<file path="src/rtl/core_data_bridge_pkg.sv">
// System address map and device enumeration shared by the core data bridge.
// Each device decodes as (addr & DEV_MASK[i]) == DEV_BASE[i].
package core_data_bridge_pkg;

  localparam int NUM_DEVICES = 6;
  localparam int DEV_IDX_W   = 3;

  typedef enum logic [DEV_IDX_W-1:0] {
    Ram     = 3'd0,
    Gpio    = 3'd1,
    Uart    = 3'd2,
    Timer   = 3'd3,
    Fraise  = 3'd4,
    SimCtrl = 3'd5
  } bus_device_e;

  // Indexed by bus_device_e; RAM 64KiB, peripherals 4KiB, SimCtrl 1KiB.
  localparam logic [31:0] DEV_BASE [NUM_DEVICES] = '{
    32'h0010_0000, 32'h8000_0000, 32'h8000_1000,
    32'h8000_2000, 32'h8000_3000, 32'h0002_0000
  };

  localparam logic [31:0] DEV_MASK [NUM_DEVICES] = '{
    32'hFFFF_0000, 32'hFFFF_F000, 32'hFFFF_F000,
    32'hFFFF_F000, 32'hFFFF_F000, 32'hFFFF_FC00
  };

endpackage

</file>
<file path="src/rtl/core_data_bridge_tag_fifo.sv">
// Small tag FIFO recording the response source of each accepted request.
// Supports simultaneous push and pop; push when full / pop when empty are ignored.
module core_data_bridge_tag_fifo #(
  parameter int DEPTH = 2,
  parameter int WIDTH = 1
) (
  input  logic             clk_sys_in,
  input  logic             rst_sys_in,
  input  logic             push,
  input  logic [WIDTH-1:0] push_data,
  input  logic             pop,
  output logic [WIDTH-1:0] head_data,
  output logic             empty,
  output logic             full
);

  localparam int PTR_W = (DEPTH > 1) ? $clog2(DEPTH) : 1;
  localparam int CNT_W = $clog2(DEPTH + 1);

  logic [WIDTH-1:0] mem [DEPTH];
  logic [PTR_W-1:0] wr_ptr;
  logic [PTR_W-1:0] rd_ptr;
  logic [CNT_W-1:0] count;
  logic             do_push;
  logic             do_pop;

  // Pointers wrap explicitly so non-power-of-two depths work.
  function automatic logic [PTR_W-1:0] ptr_inc(input logic [PTR_W-1:0] p);
    return (p == PTR_W'(DEPTH - 1)) ? '0 : p + 1'b1;
  endfunction

  assign empty     = (count == '0);
  assign full      = (count == CNT_W'(DEPTH));
  assign do_push   = push & ~full;
  assign do_pop    = pop & ~empty;
  assign head_data = mem[rd_ptr];

  always_ff @(posedge clk_sys_in or negedge rst_sys_in) begin
    if (!rst_sys_in) begin
      wr_ptr <= '0;
      rd_ptr <= '0;
      count  <= '0;
    end else begin
      if (do_push) wr_ptr <= ptr_inc(wr_ptr);
      if (do_pop)  rd_ptr <= ptr_inc(rd_ptr);
      if (do_push && !do_pop)      count <= count + 1'b1;
      else if (!do_push && do_pop) count <= count - 1'b1;
    end
  end

  always_ff @(posedge clk_sys_in) begin
    if (do_push) mem[wr_ptr] <= push_data;
  end

endmodule

</file>
<file path="src/rtl/core_data_bridge.sv">
// Bridges the ibex data port onto interconnect host port 0, answering unmapped
// accesses locally with an error. Optional counters: CORE_DATA_BRIDGE_STATS_EN.
module core_data_bridge #(
  parameter int DATA_WIDTH      = 32,
  parameter int MAX_OUTSTANDING = 2,
  parameter int NUM_DEVICES     = core_data_bridge_pkg::NUM_DEVICES,
  parameter int DEV_IDX_W       = core_data_bridge_pkg::DEV_IDX_W
) (
  input  logic                    clk_sys_in,
  input  logic                    rst_sys_in,
  input  logic                    core_req_i,
  output logic                    core_gnt_o,
  input  logic                    core_we_i,
  input  logic [DATA_WIDTH/8-1:0] core_be_i,
  input  logic [DATA_WIDTH-1:0]   core_addr_i,
  input  logic [DATA_WIDTH-1:0]   core_wdata_i,
  output logic                    core_rvalid_o,
  output logic [DATA_WIDTH-1:0]   core_rdata_o,
  output logic                    core_err_o,
  output logic                    net_req_valid_o,
  input  logic                    net_req_ready_i,
  output logic [DATA_WIDTH-1:0]   net_tgt_addr_o,
  output logic                    net_wen_o,
  output logic [DATA_WIDTH/8-1:0] net_be_o,
  output logic [DATA_WIDTH-1:0]   net_wdata_o,
  input  logic                    net_resp_valid_i,
  output logic                    net_resp_ready_o,
  input  logic [DATA_WIDTH-1:0]   net_resp_data_i
`ifdef CORE_DATA_BRIDGE_STATS_EN
  ,
  output logic [31:0]             stat_req_cnt_o,
  output logic [31:0]             stat_err_cnt_o
`endif
);

  import core_data_bridge_pkg::*;

  logic                 hit;
  logic [DEV_IDX_W-1:0] dev_idx;
  logic                 fifo_empty;
  logic                 fifo_full;
  logic                 head_tag;
  logic                 err_bypass;
  logic                 head_pop;
  logic                 resp_fire;
  logic                 resp_err;
  logic                 rvalid_q;
  logic                 err_q;
  logic [DATA_WIDTH-1:0] rdata_q;

  always_comb begin
    hit     = 1'b0;
    dev_idx = '0;
    for (int i = 0; i < NUM_DEVICES; i++) begin
      if ((core_addr_i[31:0] & DEV_MASK[i]) == DEV_BASE[i]) begin
        hit     = 1'b1;
        dev_idx = DEV_IDX_W'(i);
      end
    end
  end

  assign net_tgt_addr_o  = {core_addr_i[DATA_WIDTH-DEV_IDX_W-3:0], dev_idx, 2'b00};
  assign net_wen_o       = core_we_i;
  assign net_be_o        = core_be_i;
  assign net_wdata_o     = core_wdata_i;

  // Slot availability uses registered occupancy, so a same-cycle pop never frees a slot.
  assign net_req_valid_o = core_req_i & hit & ~fifo_full;
  assign core_gnt_o      = hit ? (net_req_valid_o & net_req_ready_i) : (core_req_i & ~fifo_full);

  // An error granted into an empty FIFO is answered directly, giving grant+1 latency.
  assign err_bypass       = core_gnt_o & ~hit & fifo_empty;
  assign head_pop         = ~fifo_empty & (head_tag | net_resp_valid_i);
  assign resp_fire        = err_bypass | head_pop;
  assign resp_err         = err_bypass | (~fifo_empty & head_tag);
  assign net_resp_ready_o = fifo_empty | ~head_tag;

  core_data_bridge_tag_fifo #(
    .DEPTH (MAX_OUTSTANDING),
    .WIDTH (1)
  ) u_tag_fifo (
    .clk_sys_in (clk_sys_in),
    .rst_sys_in (rst_sys_in),
    .push       (core_gnt_o & ~err_bypass),
    .push_data  (~hit),
    .pop        (head_pop),
    .head_data  (head_tag),
    .empty      (fifo_empty),
    .full       (fifo_full)
  );

  always_ff @(posedge clk_sys_in or negedge rst_sys_in) begin
    if (!rst_sys_in) begin
      rvalid_q <= 1'b0;
      err_q    <= 1'b0;
      rdata_q  <= '0;
    end else begin
      rvalid_q <= resp_fire;
      err_q    <= resp_fire & resp_err;
      if (resp_fire) rdata_q <= resp_err ? '0 : net_resp_data_i;
    end
  end

  assign core_rvalid_o = rvalid_q;
  assign core_err_o    = err_q;
  assign core_rdata_o  = rdata_q;

`ifdef CORE_DATA_BRIDGE_STATS_EN
  always_ff @(posedge clk_sys_in or negedge rst_sys_in) begin
    if (!rst_sys_in) begin
      stat_req_cnt_o <= '0;
      stat_err_cnt_o <= '0;
    end else begin
      if (core_gnt_o && hit && (stat_req_cnt_o != 32'hFFFF_FFFF))
        stat_req_cnt_o <= stat_req_cnt_o + 32'd1;
      if (core_gnt_o && !hit && (stat_err_cnt_o != 32'hFFFF_FFFF))
        stat_err_cnt_o <= stat_err_cnt_o + 32'd1;
    end
  end
`endif

endmodule

</file>
<file path="config.mk">
export PLATFORM = asap7
export DESIGN_NAME = core_data_bridge
export DESIGN_NICKNAME = d
export VERILOG_FILES = /design/src/rtl/core_data_bridge_pkg.sv /design/src/rtl/core_data_bridge_tag_fifo.sv /design/src/rtl/core_data_bridge.sv
export SDC_FILE = /design/constraint.sdc
export NUM_CORES = 1
export LEC_CHECK = 0
export ABC_AREA = 1
export BUFFER_PORTS_ARGS = -buffer_cell BUFx2_ASAP7_75t_R
export CAP_MARGIN = 40
export CORE_ASPECT_RATIO = 1.1
export CORE_MARGIN = 1
export CORE_UTILIZATION = 35
export CORNER = WC
export DETAILED_ROUTE_END_ITERATION = 8
export PLACE_DENSITY_LB_ADDON = 0.1
export SYNTH_ARGS = -nofsm -noshare
export SYNTH_HDL_FRONTEND = slang
export SYNTH_SLANG_ARGS = --single-unit
export TNS_END_PERCENT = 1
</file>
<file path="constraint.sdc">
# times in ps, capacitances in fF
create_clock -name clk_sys_in -period 466 [get_ports clk_sys_in]
set_input_delay 46.6 -clock clk_sys_in [delete_from_list [all_inputs] [get_ports clk_sys_in]]
set_output_delay 46.6 -clock clk_sys_in [all_outputs]
set_load 5 [all_outputs]
</file>
==> results of run 1 <==
==> final timing paths <==
check	end	cells past startpoint
min in group clk_sys_in	core_rdata_o[28]	4
max reg2reg	core_rdata_o[12]	9
max	core_rdata_o[12]	9
min	u_tag_fifo.count[0]	1
min reg2reg	core_rdata_o[18]	1
max in group asynchronous	core_rdata_o[21]	2
==> worst reg2reg max path: stages, from the launching register on <==
cell,delay (ps)
DFFASRHQNx1,109
NOR2x1,24
AO21x1,36
AND2x2,36
NOR2x1,22
INVx1,26
AOI21x1,45
INVx4,33
BUFx6f,47
OAI22x1,27
==> area by class of cell <==
cell class,count,area [sq um]
flip-flops and latches,40,14.99
inverters,86,3.878
clock buffers,8,0.8311
fillers,639,62.23
tie cells,40,1.750
multi-input cells,112,14.70
repair buffers,156,11.62
well taps,82,2.391
==> power by group through the flow <==
stage	registers (mW)	clock network, mW	logic (mW)
6_report	0.163	0.0482	0.297
2_1_floorplan	0.164	0	0.265
4_1_cts	0.164	0.0498	0.301
3_5_place_dp	0.166	0	0.297
3_3_place_gp	0.166	0	0.296
5_1_grt	0.166	0.0525	0.312
==> state kept, by name, indices dropped and copies added, names as in the netlist <==
register           flops
u_tag_fifo.wr_ptr      1
core_rdata_o          32
u_tag_fifo.mem         2
core_err_o             1
core_rvalid_o          1
u_tag_fifo.rd_ptr      1
u_tag_fifo.count       2
==> layer usage <==
metal,routed length [microns],GRT usage,vias to the layer above
M6,2,0.004644,0
M3,344,0.1124,165
M2,258,0.1162,1347
M1,-,-,1084
M5,70,0.03444,20
M7,0,0,-
M4,95,0.03296,128
==> metrics by stage <==
stage | hold slack (ps) | setup slack [ps]
6_report | 4.425 | 26.74
4_1_cts | 5.217 | 23.95
5_1_grt | 5.169 | 7.982
2_1_floorplan | 18.35 | 51.15
3_5_place_dp | 79.32 | 12.48
3_3_place_gp | 78.87 | 19.90
==> Yosys cell counts (all sizes together) <==
cell and number:
NOR2 26, XOR2 2, OR5 1, DFFASRHQN 38, AO21 5, TIEHI 1, OR2 1, INV 86
OAI21 4, AND4 1, AND5 1, AND2 7, DFFHQN 2, NAND2 15, XNOR2 2, AOI21 1
BUF 72, TIELO 1, NOR3 2, OAI22 32, AND3 4, NAND3 8
==> cell families after synthesis <==
family	count (synthesis)
AOI/OAI and AO/OA	42
and+or+nand+nor	66
DFF	40
other	2
buffers and inverters	158
xor gates and xnor gates	4
==> results.py, run 1 <==
metrics = {
    "final_layout": {
        "post-route-util": 0.4463,
        "mostFrequentLayoutCell": "BUFx2",
        "instances_no_fill": 524,
        "area_growth_pct": 25.27,
        "layout-drive-gt1-share": 0.4638,
        "most-common-layout-cells": "BUFx2, INVx1, DFFASRHQNx1, TIEHIx1, OAI22x1",
        "diodes": 0,
        "layout.nets": 547,
        "finalInstanceArea_sq_um": 50.16,
    },
    "worst_setup_path": {
        "r2r-start": "u_tag_fifo.rd_ptr",
        "cp-end-kind": "register",
        "cp.required_ps": 513,
        "cp_slowest_cell": "DFFASRHQNx1",
        "startpoint_type": "register",
        "cp_cell_sequence": "NOR2x1, AO21x1, AND2x2, NOR2x1, INVx1, AOI21x1, INVx4, BUFx6f, OAI22x1",
        "r2r_slack_ps": 27,
        "criticalPathCategory": "register to register",
        "crit_top_cell": "NOR2x1",
        "slowest_delay_ps": 109,
        "crit_arrival_ps": 486,
        "crit_path_start": "u_tag_fifo.rd_ptr",
        "critPathBufInv": 3,
        "path_max_fanout": 12,
        "crit_family": "flip-flops",
    },
    "cts": {
        "cts_setup_buffers": 0,
        "cts_buffer_depth": 2,
        "numCtsBuffers": 5,
        "cts_resized": 0,
        "cts_hold_buf": 32,
        "cts-root-buf": "BUFx4",
        "clk_latency_ps": 80,
        "cts_tree": "done",
        "clock_sinks": 40,
        "ctsHtreeMaxLevel": 2,
        "clkTransAtPathRegs_ps": 35,
    },
    "place": {
        "dp_hpwl_microns": 638.2,
        "port_buffers": 115,
        "place_inst": 484,
        "placed_cell_area_sq_um": 46.99,
        "finalWeightedCongestion": 0.5092,
    },
    "synthesis": {
        "synth_xor_area_frac": 0.01639,
        "yosysTopAreaCell": "DFFASRHQNx1",
        "synthDominantCellAreaShare": 0.3598,
        "yosysSeqAreaShare": 0.3744,
        "synth_compound_area_frac": 0.1420,
        "ys_warn_count": 1,
        "synth_seq_cells": 40,
        "synth_comb_area_leader": "buffers and inverters",
        "yosys.area_share.adder": 0,
        "syn_avg_cell_area_sq_um": 0.1283,
        "synth_cell_types": 31,
        "syn-cell-area_sq_um": 40.04,
        "synth_area_leaders": "DFFASRHQNx1, BUFx2, OAI22x1, INVx1, NOR2x2",
        "synth_cells": 312,
        "synth-simple-area-share": 0.2087,
    },
    "job": {
        "drv_cap": 0,
    },
    "global_route": {
        "grt_pass1_wl_microns": 1277,
        "grt_pass1_vias": 2890,
        "grt_max_degree": 34,
        "grt_overflow": 0,
        "groute.usage.overall": 0.06012,
    },
    "sta": {
        "final_hold_viol_count": 0,
        "finalCriticalPeriod_ps": 439.3,
        "finalCritPeriodShare": 0.9426,
        "setup_viol": 0,
        "tightest_slew_ps": 233.0,
        "maxSlewHeadroom": 0.2719,
        "finClkSkew_ps": 5.596,
        "tns_ps": 0,
        "drv_slew": 0,
        "rsz0062_at_grt": "false",
        "fmaxAchievable_mhz": 2277,
    },
    "detailed_routing": {
        "dr.pass1.iters": 4,
        "vias": 2744,
        "drc_errors": 0,
        "first_iter_violations": 57,
        "post_drt_wl_per_cell_microns": 1.471,
        "ant_nets": 0,
        "viasPerCell": 5.237,
        "routed_wl_microns": 771,
    },
    "power_and_ir_drop": {
        "peakVddDrop_v": 0.003527,
        "power.leakage_nw": 499.8,
        "power_mw": 0.5083,
        "p_int_mw": 0.2673,
        "clkPwrFrac": 0.095,
        "swShare": 0.4731,
        "power_density_nw_per_um2": 10130,
        "comb_power_share": 0.583,
        "p_seq_frac": 0.322,
        "switchingPower_mw": 0.2405,
    },
    "floorplan": {
        "fp.dieH_microns": 13.22,
        "fp-row-count": 41,
        "die_w_microns": 12.20,
        "die-area_sq_um": 161.2,
        "start_util": 0.3563,
        "pin_count": 212,
        "design.core.area_sq_um": 112.4,
    },
    "worst_hold_path": {
        "hold_class": "input pin to async pin",
    },
    "status": {
        "status": "finished, final reports clean",
    },
}
(Power assumes the default switching activity.)
==> run 2, diff against run 1 <==
--- a/config.mk
+++ b/config.mk
@@ -8,10 +8,13 @@
 export ABC_AREA = 1
 export BUFFER_PORTS_ARGS = -buffer_cell BUFx2_ASAP7_75t_R
 export CAP_MARGIN = 40
+export CELL_PAD_IN_SITES_DETAIL_PLACEMENT = 1
+export CELL_PAD_IN_SITES_GLOBAL_PLACEMENT = 2
 export CORE_ASPECT_RATIO = 1.1
 export CORE_MARGIN = 1
-export CORE_UTILIZATION = 35
+export CORE_UTILIZATION = 25
 export CORNER = WC
+export CTS_BUF_LIST = BUFx4_ASAP7_75t_R BUFx8_ASAP7_75t_R
 export DETAILED_ROUTE_END_ITERATION = 8
 export PLACE_DENSITY_LB_ADDON = 0.1
 export SYNTH_ARGS = -nofsm -noshare
==> results.py, run 2 (synthesis results as in run 1) <==
metrics = {
    "floorplan": {
        "fp.dieH_microns": 15.27,
        "die_w_microns": 14.07,
        "fp-row-count": 48,
        "die-area_sq_um": 214.8,
        "design.core.area_sq_um": 155.4,
        "start_util": 0.2577,
        "pin_count": 212,
    },
    "worst_setup_path": {
        "r2r_slack_ps": 35,
        "crit_arrival_ps": 479,
        "cp_slowest_cell": "DFFASRHQNx1",
        "rr_worst_depth": 9,
        "criticalPathCategory": "register to register",
        "startpoint_type": "register",
        "worst_r2r_endpoint": "core_rdata_o[8]",
        "r2r-start": "u_tag_fifo.rd_ptr",
        "path_max_fanout": 11,
        "crit_top_cell": "NOR2x1",
        "slowest_delay_ps": 106,
        "cp-end-kind": "register",
        "cp.required_ps": 515,
        "cp_cell_sequence": "NOR2x1, AO21x1, AND2x2, NOR2x1, INVx1, AOI21x1, INVx4, BUFx5, OAI22x1",
    },
    "power_and_ir_drop": {
        "p_seq_frac": 0.325,
        "power_density_nw_per_um2": 9993,
        "p_int_mw": 0.2584,
        "clkPwrFrac": 0.086,
        "power.leakage_nw": 496.4,
        "peakVddDrop_v": 0.002444,
        "switchingPower_mw": 0.2441,
        "comb_power_share": 0.589,
        "swShare": 0.4853,
    },
    "place": {
        "finalWeightedCongestion": 0.5319,
        "port_buffers": 115,
        "placed_cell_area_sq_um": 47.28,
        "dp_hpwl_microns": 696.8,
        "dp_slack_ps": 19.44,
        "place_inst": 496,
    },
    "sta": {
        "finalCriticalPeriod_ps": 430.6,
        "maxSlewHeadroom": 0.5176,
        "final_hold_viol_count": 0,
        "setup_ws_ps": 35.37,
        "tns_ps": 0,
        "tightest_slew_ps": 154.4,
        "finalCritPeriodShare": 0.9241,
        "finClkSkew_ps": 4.917,
        "rsz0062_at_grt": "false",
        "drv_slew": 0,
        "fmaxAchievable_mhz": 2322,
        "setup_viol": 0,
    },
    "status": {
        "status": "finished, final reports clean",
    },
    "final_layout": {
        "mostFrequentLayoutCell": "BUFx2",
        "diodes": 0,
        "most-common-layout-cells": "BUFx2, INVx1, DFFASRHQNx1, TIEHIx1, OAI22x1",
        "layout-drive-gt1-share": 0.4614,
        "layout.nets": 546,
        "area_growth_pct": 25.75,
        "finalInstanceArea_sq_um": 50.34,
        "n_fill_cell": 953,
        "instances_no_fill": 536,
        "post-route-util": 0.3240,
        "largest_reg_flops": 32,
    },
    "detailed_routing": {
        "wl_m3_microns": 368,
        "dr.pass1.iters": 3,
        "route.m4.wl_microns": 92,
        "viasPerCell": 5.103,
        "post_drt_wl_per_cell_microns": 1.575,
        "vias": 2735,
        "ant_nets": 0,
        "drc_errors": 0,
        "first_iter_violations": 55,
        "routed_wl_microns": 844,
        "routedLengthm2_microns": 308,
    },
    "cts": {
        "cts-root-buf": "BUFx4",
        "clkTransAtPathRegs_ps": 35,
        "clk_latency_ps": 81,
        "cts_tree": "done",
        "cts_buffer_depth": 2,
        "ctsHtreeMaxLevel": 2,
        "cts_setup_buffers": 0,
        "numCtsBuffers": 5,
        "cts_resized": 0,
        "clock_sinks": 40,
    },
    "global_route": {
        "grtUsagem2": 0.09646,
        "grt_max_degree": 23,
        "grt_pass1_wl_microns": 1353,
        "groute.usage.overall": 0.04879,
        "busiest_layer": "M2",
        "globalRoutem3Util": 0.09370,
        "grt_pass1_vias": 2976,
        "grt_overflow": 0,
        "use_m4": 0.02375,
    },
    "job": {
        "drv_cap": 0,
    },
    "worst_hold_path": {
        "hold_class": "input pin to async pin",
    },
}
run 2: changes by cell type in the layout (fill, tap and decap cells not counted):
cell,previous run,this run
INVx3,1,3
BUFx3,2,1
BUFx5,0,1
BUFx8,1,0
BUFx2,153,150
run 2: power by group through the flow:
stage / Combinational, mW / Clock, mW / Sequential [mW]
6_report: 0.296 / 0.0433 / 0.163
5_1_grt: 0.312 / 0.0477 / 0.167
4_1_cts: 0.302 / 0.0447 / 0.164
3_5_place_dp: 0.298 / 0 / 0.167
3_3_place_gp: 0.296 / 0 / 0.167
2_1_floorplan: 0.265 / 0 / 0.164
run 2: what timing repair did:
| item | 4_1_cts | 5_1_grt |
|---|---|---|
| hold buffers | 33 | 0 |
| setup endpoints to repair | 0 | 0 |
| hold endpoints to repair | 53 | 0 |
run 2: how the worst max path moves through the flow:
stage          slack (ps)          endpoint               from  depth (start not counted)
3_3_place_gp           25   core_rdata_o[3]    core_addr_i[18]                         12
4_1_cts                33  core_rdata_o[24]  u_tag_fifo.rd_ptr                          9
3_5_place_dp           19  core_rdata_o[27]    core_addr_i[17]                         12
5_1_grt                14  core_rdata_o[24]  u_tag_fifo.rd_ptr                          9
6_report               35   core_rdata_o[8]  u_tag_fifo.rd_ptr                          9
2_1_floorplan          51  core_rdata_o[26]    core_addr_i[14]                         10
run 2: area by class of cell:
| type | count | area (sq um) | area share |
|---|---|---|---|
| tie cells | 40 | 1.750 | 0.03475 |
| flip-flops and latches | 40 | 14.99 | 0.2977 |
| multi-input cells | 112 | 14.70 | 0.2919 |
| well taps | 96 | 2.799 | 0.05560 |
| clock buffers | 5 | 0.5103 | 0.01014 |
| inverters | 86 | 3.878 | 0.07703 |
| repair buffers | 155 | 11.58 | 0.2299 |
| clock inverters | 2 | 0.1458 | 0.002896 |
run 2: worst max-delay path, delay by kind of cell, from the launching register on:
family	cells	cell delay, ps
AOI/OAI and AO/OA	3	107
buffers and inverters	3	99
DFF	1	106
and+or+nand+nor	3	83
run 2: metrics by stage:
step	hold WS [ps]	power (mW)
global route	7.749	0.5267
global placement	78.38	0.4627
finish	7.514	0.5031
floorplan	18.35	0.4282
detailed placement	79.03	0.4640
CTS	8.581	0.5105
run 2: per-layer routing:
metal	vias to the layer above	share of wire
M4	113	0.11
M5	36	0.078
M1	1083	-
M2	1369	0.36
M7	-	0
M6	0	0.0083
M3	134	0.44
==> run 3, diff against run 2 <==
--- a/config.mk
+++ b/config.mk
@@ -12,11 +12,12 @@
 export CELL_PAD_IN_SITES_GLOBAL_PLACEMENT = 2
 export CORE_ASPECT_RATIO = 1.1
 export CORE_MARGIN = 1
-export CORE_UTILIZATION = 25
+export CORE_UTILIZATION = 27
 export CORNER = WC
 export CTS_BUF_LIST = BUFx4_ASAP7_75t_R BUFx8_ASAP7_75t_R
 export DETAILED_ROUTE_END_ITERATION = 8
 export PLACE_DENSITY_LB_ADDON = 0.1
+export SLEW_MARGIN = 25
 export SYNTH_ARGS = -nofsm -noshare
 export SYNTH_HDL_FRONTEND = slang
 export SYNTH_SLANG_ARGS = --single-unit
==> constraint.sdc (replaced) <==
# times in ps, capacitances in fF
create_clock -name clk_sys_in -period 530 [get_ports clk_sys_in]
set_input_delay 53 -clock clk_sys_in [delete_from_list [all_inputs] [get_ports clk_sys_in]]
set_output_delay 53 -clock clk_sys_in [all_outputs]
set_load 5 [all_outputs]
==> results.py, run 3 (synthesis results as in run 1) <==
metrics = {
    "final_layout": {
        "area_growth_pct": 25.02,
        "diodes": 0,
        "layout.nets": 543,
        "most-common-layout-cells": "BUFx2, INVx1, DFFASRHQNx1, TIEHIx1, OAI22x1",
        "layout-drive-gt1-share": 0.4589,
        "n_fill_cell": 942,
        "finalInstanceArea_sq_um": 50.05,
        "mostFrequentLayoutCell": "BUFx2",
        "largest_reg_flops": 32,
        "post-route-util": 0.3413,
        "seq_area_sq_um": 14.99,
        "multiInputGateArea_sq_um": 14.70,
    },
    "detailed_routing": {
        "post_drt_wl_per_cell_microns": 1.568,
        "wl_m3_microns": 380,
        "vias": 2692,
        "viasPerCell": 5.060,
        "first_iter_violations": 37,
        "dr.pass1.iters": 4,
        "route.m4.wl_microns": 97,
        "routedLengthm2_microns": 298,
        "drc_errors": 0,
        "ant_nets": 0,
        "routed_wl_microns": 834,
    },
    "worst_setup_path": {
        "cp-end-kind": "register",
        "cp.depth": 9,
        "r2r-start": "u_tag_fifo.rd_ptr",
        "r2r_slack_ps": 73,
        "crit_top_cell": "NOR2x1",
        "slowest_delay_ps": 106,
        "worst_r2r_endpoint": "core_rdata_o[28]",
        "startpoint_type": "register",
        "critPathBufInv": 3,
        "rr_worst_depth": 9,
        "cp_slowest_cell": "DFFASRHQNx1",
        "crit_path_start": "u_tag_fifo.rd_ptr",
        "crit_path_end": "core_rdata_o[28]",
        "path_max_fanout": 14,
        "criticalPathCategory": "register to register",
        "crit_family": "buffers and inverters",
        "crit_arrival_ps": 504,
        "cp.required_ps": 577,
        "cp_cell_sequence": "NOR2x1, AO21x1, AND2x2, NOR2x1, INVx1, AOI21x1, INVx4, BUFx6f, OAI22x1",
    },
    "global_route": {
        "grt_overflow": 0,
        "grt_pass1_wl_microns": 1354,
        "grt_max_degree": 28,
        "groute.usage.overall": 0.05298,
        "grt_pass1_vias": 2924,
    },
    "place": {
        "port_buffers": 115,
        "dp_hpwl_microns": 684.5,
        "placed_cell_area_sq_um": 46.98,
        "finalWeightedCongestion": 0.5259,
    },
    "floorplan": {
        "start_util": 0.2730,
        "die-area_sq_um": 201.0,
        "fp.dieH_microns": 14.77,
        "pin_count": 212,
        "design.core.area_sq_um": 146.6,
        "die_w_microns": 13.61,
        "fp-row-count": 47,
    },
    "power_and_ir_drop": {
        "power_density_nw_per_um2": 8769,
        "swShare": 0.4829,
        "p_int_mw": 0.2265,
        "peakVddDrop_v": 0.001827,
        "power_mw": 0.4389,
        "comb_power_share": 0.581,
        "clkPwrFrac": 0.090,
        "p_seq_frac": 0.329,
        "switchingPower_mw": 0.2119,
        "power.leakage_nw": 491.9,
    },
    "job": {
        "drv_cap": 0,
    },
    "sta": {
        "drv_slew": 0,
        "tightest_slew_ps": 191.6,
        "finalCritPeriodShare": 0.8618,
        "finalCriticalPeriod_ps": 456.8,
        "final_hold_viol_count": 0,
        "fmaxAchievable_mhz": 2189,
        "rsz0062_at_grt": "false",
        "finClkSkew_ps": 4.488,
        "setup_viol": 0,
        "tns_ps": 0,
        "whs_ps": 1.780,
        "maxSlewHeadroom": 0.4013,
    },
    "cts": {
        "clkTransAtPathRegs_ps": 35,
        "cts_resized": 0,
        "cts_tree": "done",
        "clock_sinks": 40,
        "cts_buffer_depth": 2,
        "ctsHtreeMaxLevel": 2,
        "clk_latency_ps": 80,
        "numCtsBuffers": 5,
        "cts-root-buf": "BUFx4",
    },
    "worst_hold_path": {
        "hold_class": "input pin to async pin",
    },
    "status": {
        "status": "finished, final reports clean",
    },
}
run 3: changes by cell type in the layout (fill, tap and decap cells not counted), sizes merged:
cell  delta
BUF      -2
run 3: worst min path at each step:
stage | from | end | slack, ps | cells past startpoint
detailed placement | core_rdata_o[22] | core_rdata_o[22] | 82 | 1
global placement | core_rdata_o[10] | core_rdata_o[10] | 82 | 1
finish | rst_sys_in | u_tag_fifo.count[0] | 2 | 1
CTS | rst_sys_in | u_tag_fifo.count[0] | 4 | 1
floorplan | rst_sys_in | core_err_o | 25 | 0
global route | rst_sys_in | u_tag_fifo.count[0] | 4 | 1
run 3: power by group through the flow:
stage          logic [mW]  clock network, mW  registers [mW]
6_report            0.255             0.0394           0.145
5_1_grt             0.270             0.0434           0.147
4_1_cts             0.260             0.0416           0.145
3_5_place_dp        0.256                  0           0.147
3_3_place_gp        0.256                  0           0.147
2_1_floorplan       0.233                  0           0.144
run 3: repair_timing:
| action | CTS | global route |
|---|---|---|
| endpoints found under the hold margin | 32 | 0 |
| endpoints found under the setup margin | 0 | 0 |
| hold buffers | 32 | 0 |
| setup buffers | 0 | 0 |
run 3: per-stage QoR:
| step | std cells | worst slack, ps |
|---|---|---|
| finish | 532 | 73.24 |
| global route | 532 | 48.68 |
| CTS | 532 | 67.72 |
| detailed placement | 492 | 45.34 |
| global placement | 492 | 51.15 |
| floorplan | 350 | 108.8 |
run 3: cell type report:
| class | count | share of cell area |
|---|---|---|
| Multi-Input combinational cell | 112 | 0.2936 |
| Tie cell | 40 | 0.03495 |
| Clock inverter | 2 | 0.002622 |
| Inverter | 86 | 0.07748 |
| Clock buffer | 6 | 0.01223 |
| Timing Repair Buffer | 152 | 0.2249 |
| Sequential cell | 40 | 0.2994 |
| Tap cell | 94 | 0.05476 |
run 3: metal layers:
metal | GRT usage | part of all wire | vias to the layer above
M3 | 0.1034 | 0.46 | 142
M2 | 0.1040 | 0.36 | 1334
M5 | 0.02054 | 0.064 | 28
M4 | 0.02945 | 0.12 | 112
M1 | - | - | 1076
M6 | 0.005239 | 0.0060 | 0
M7 | 0 | 0 | -
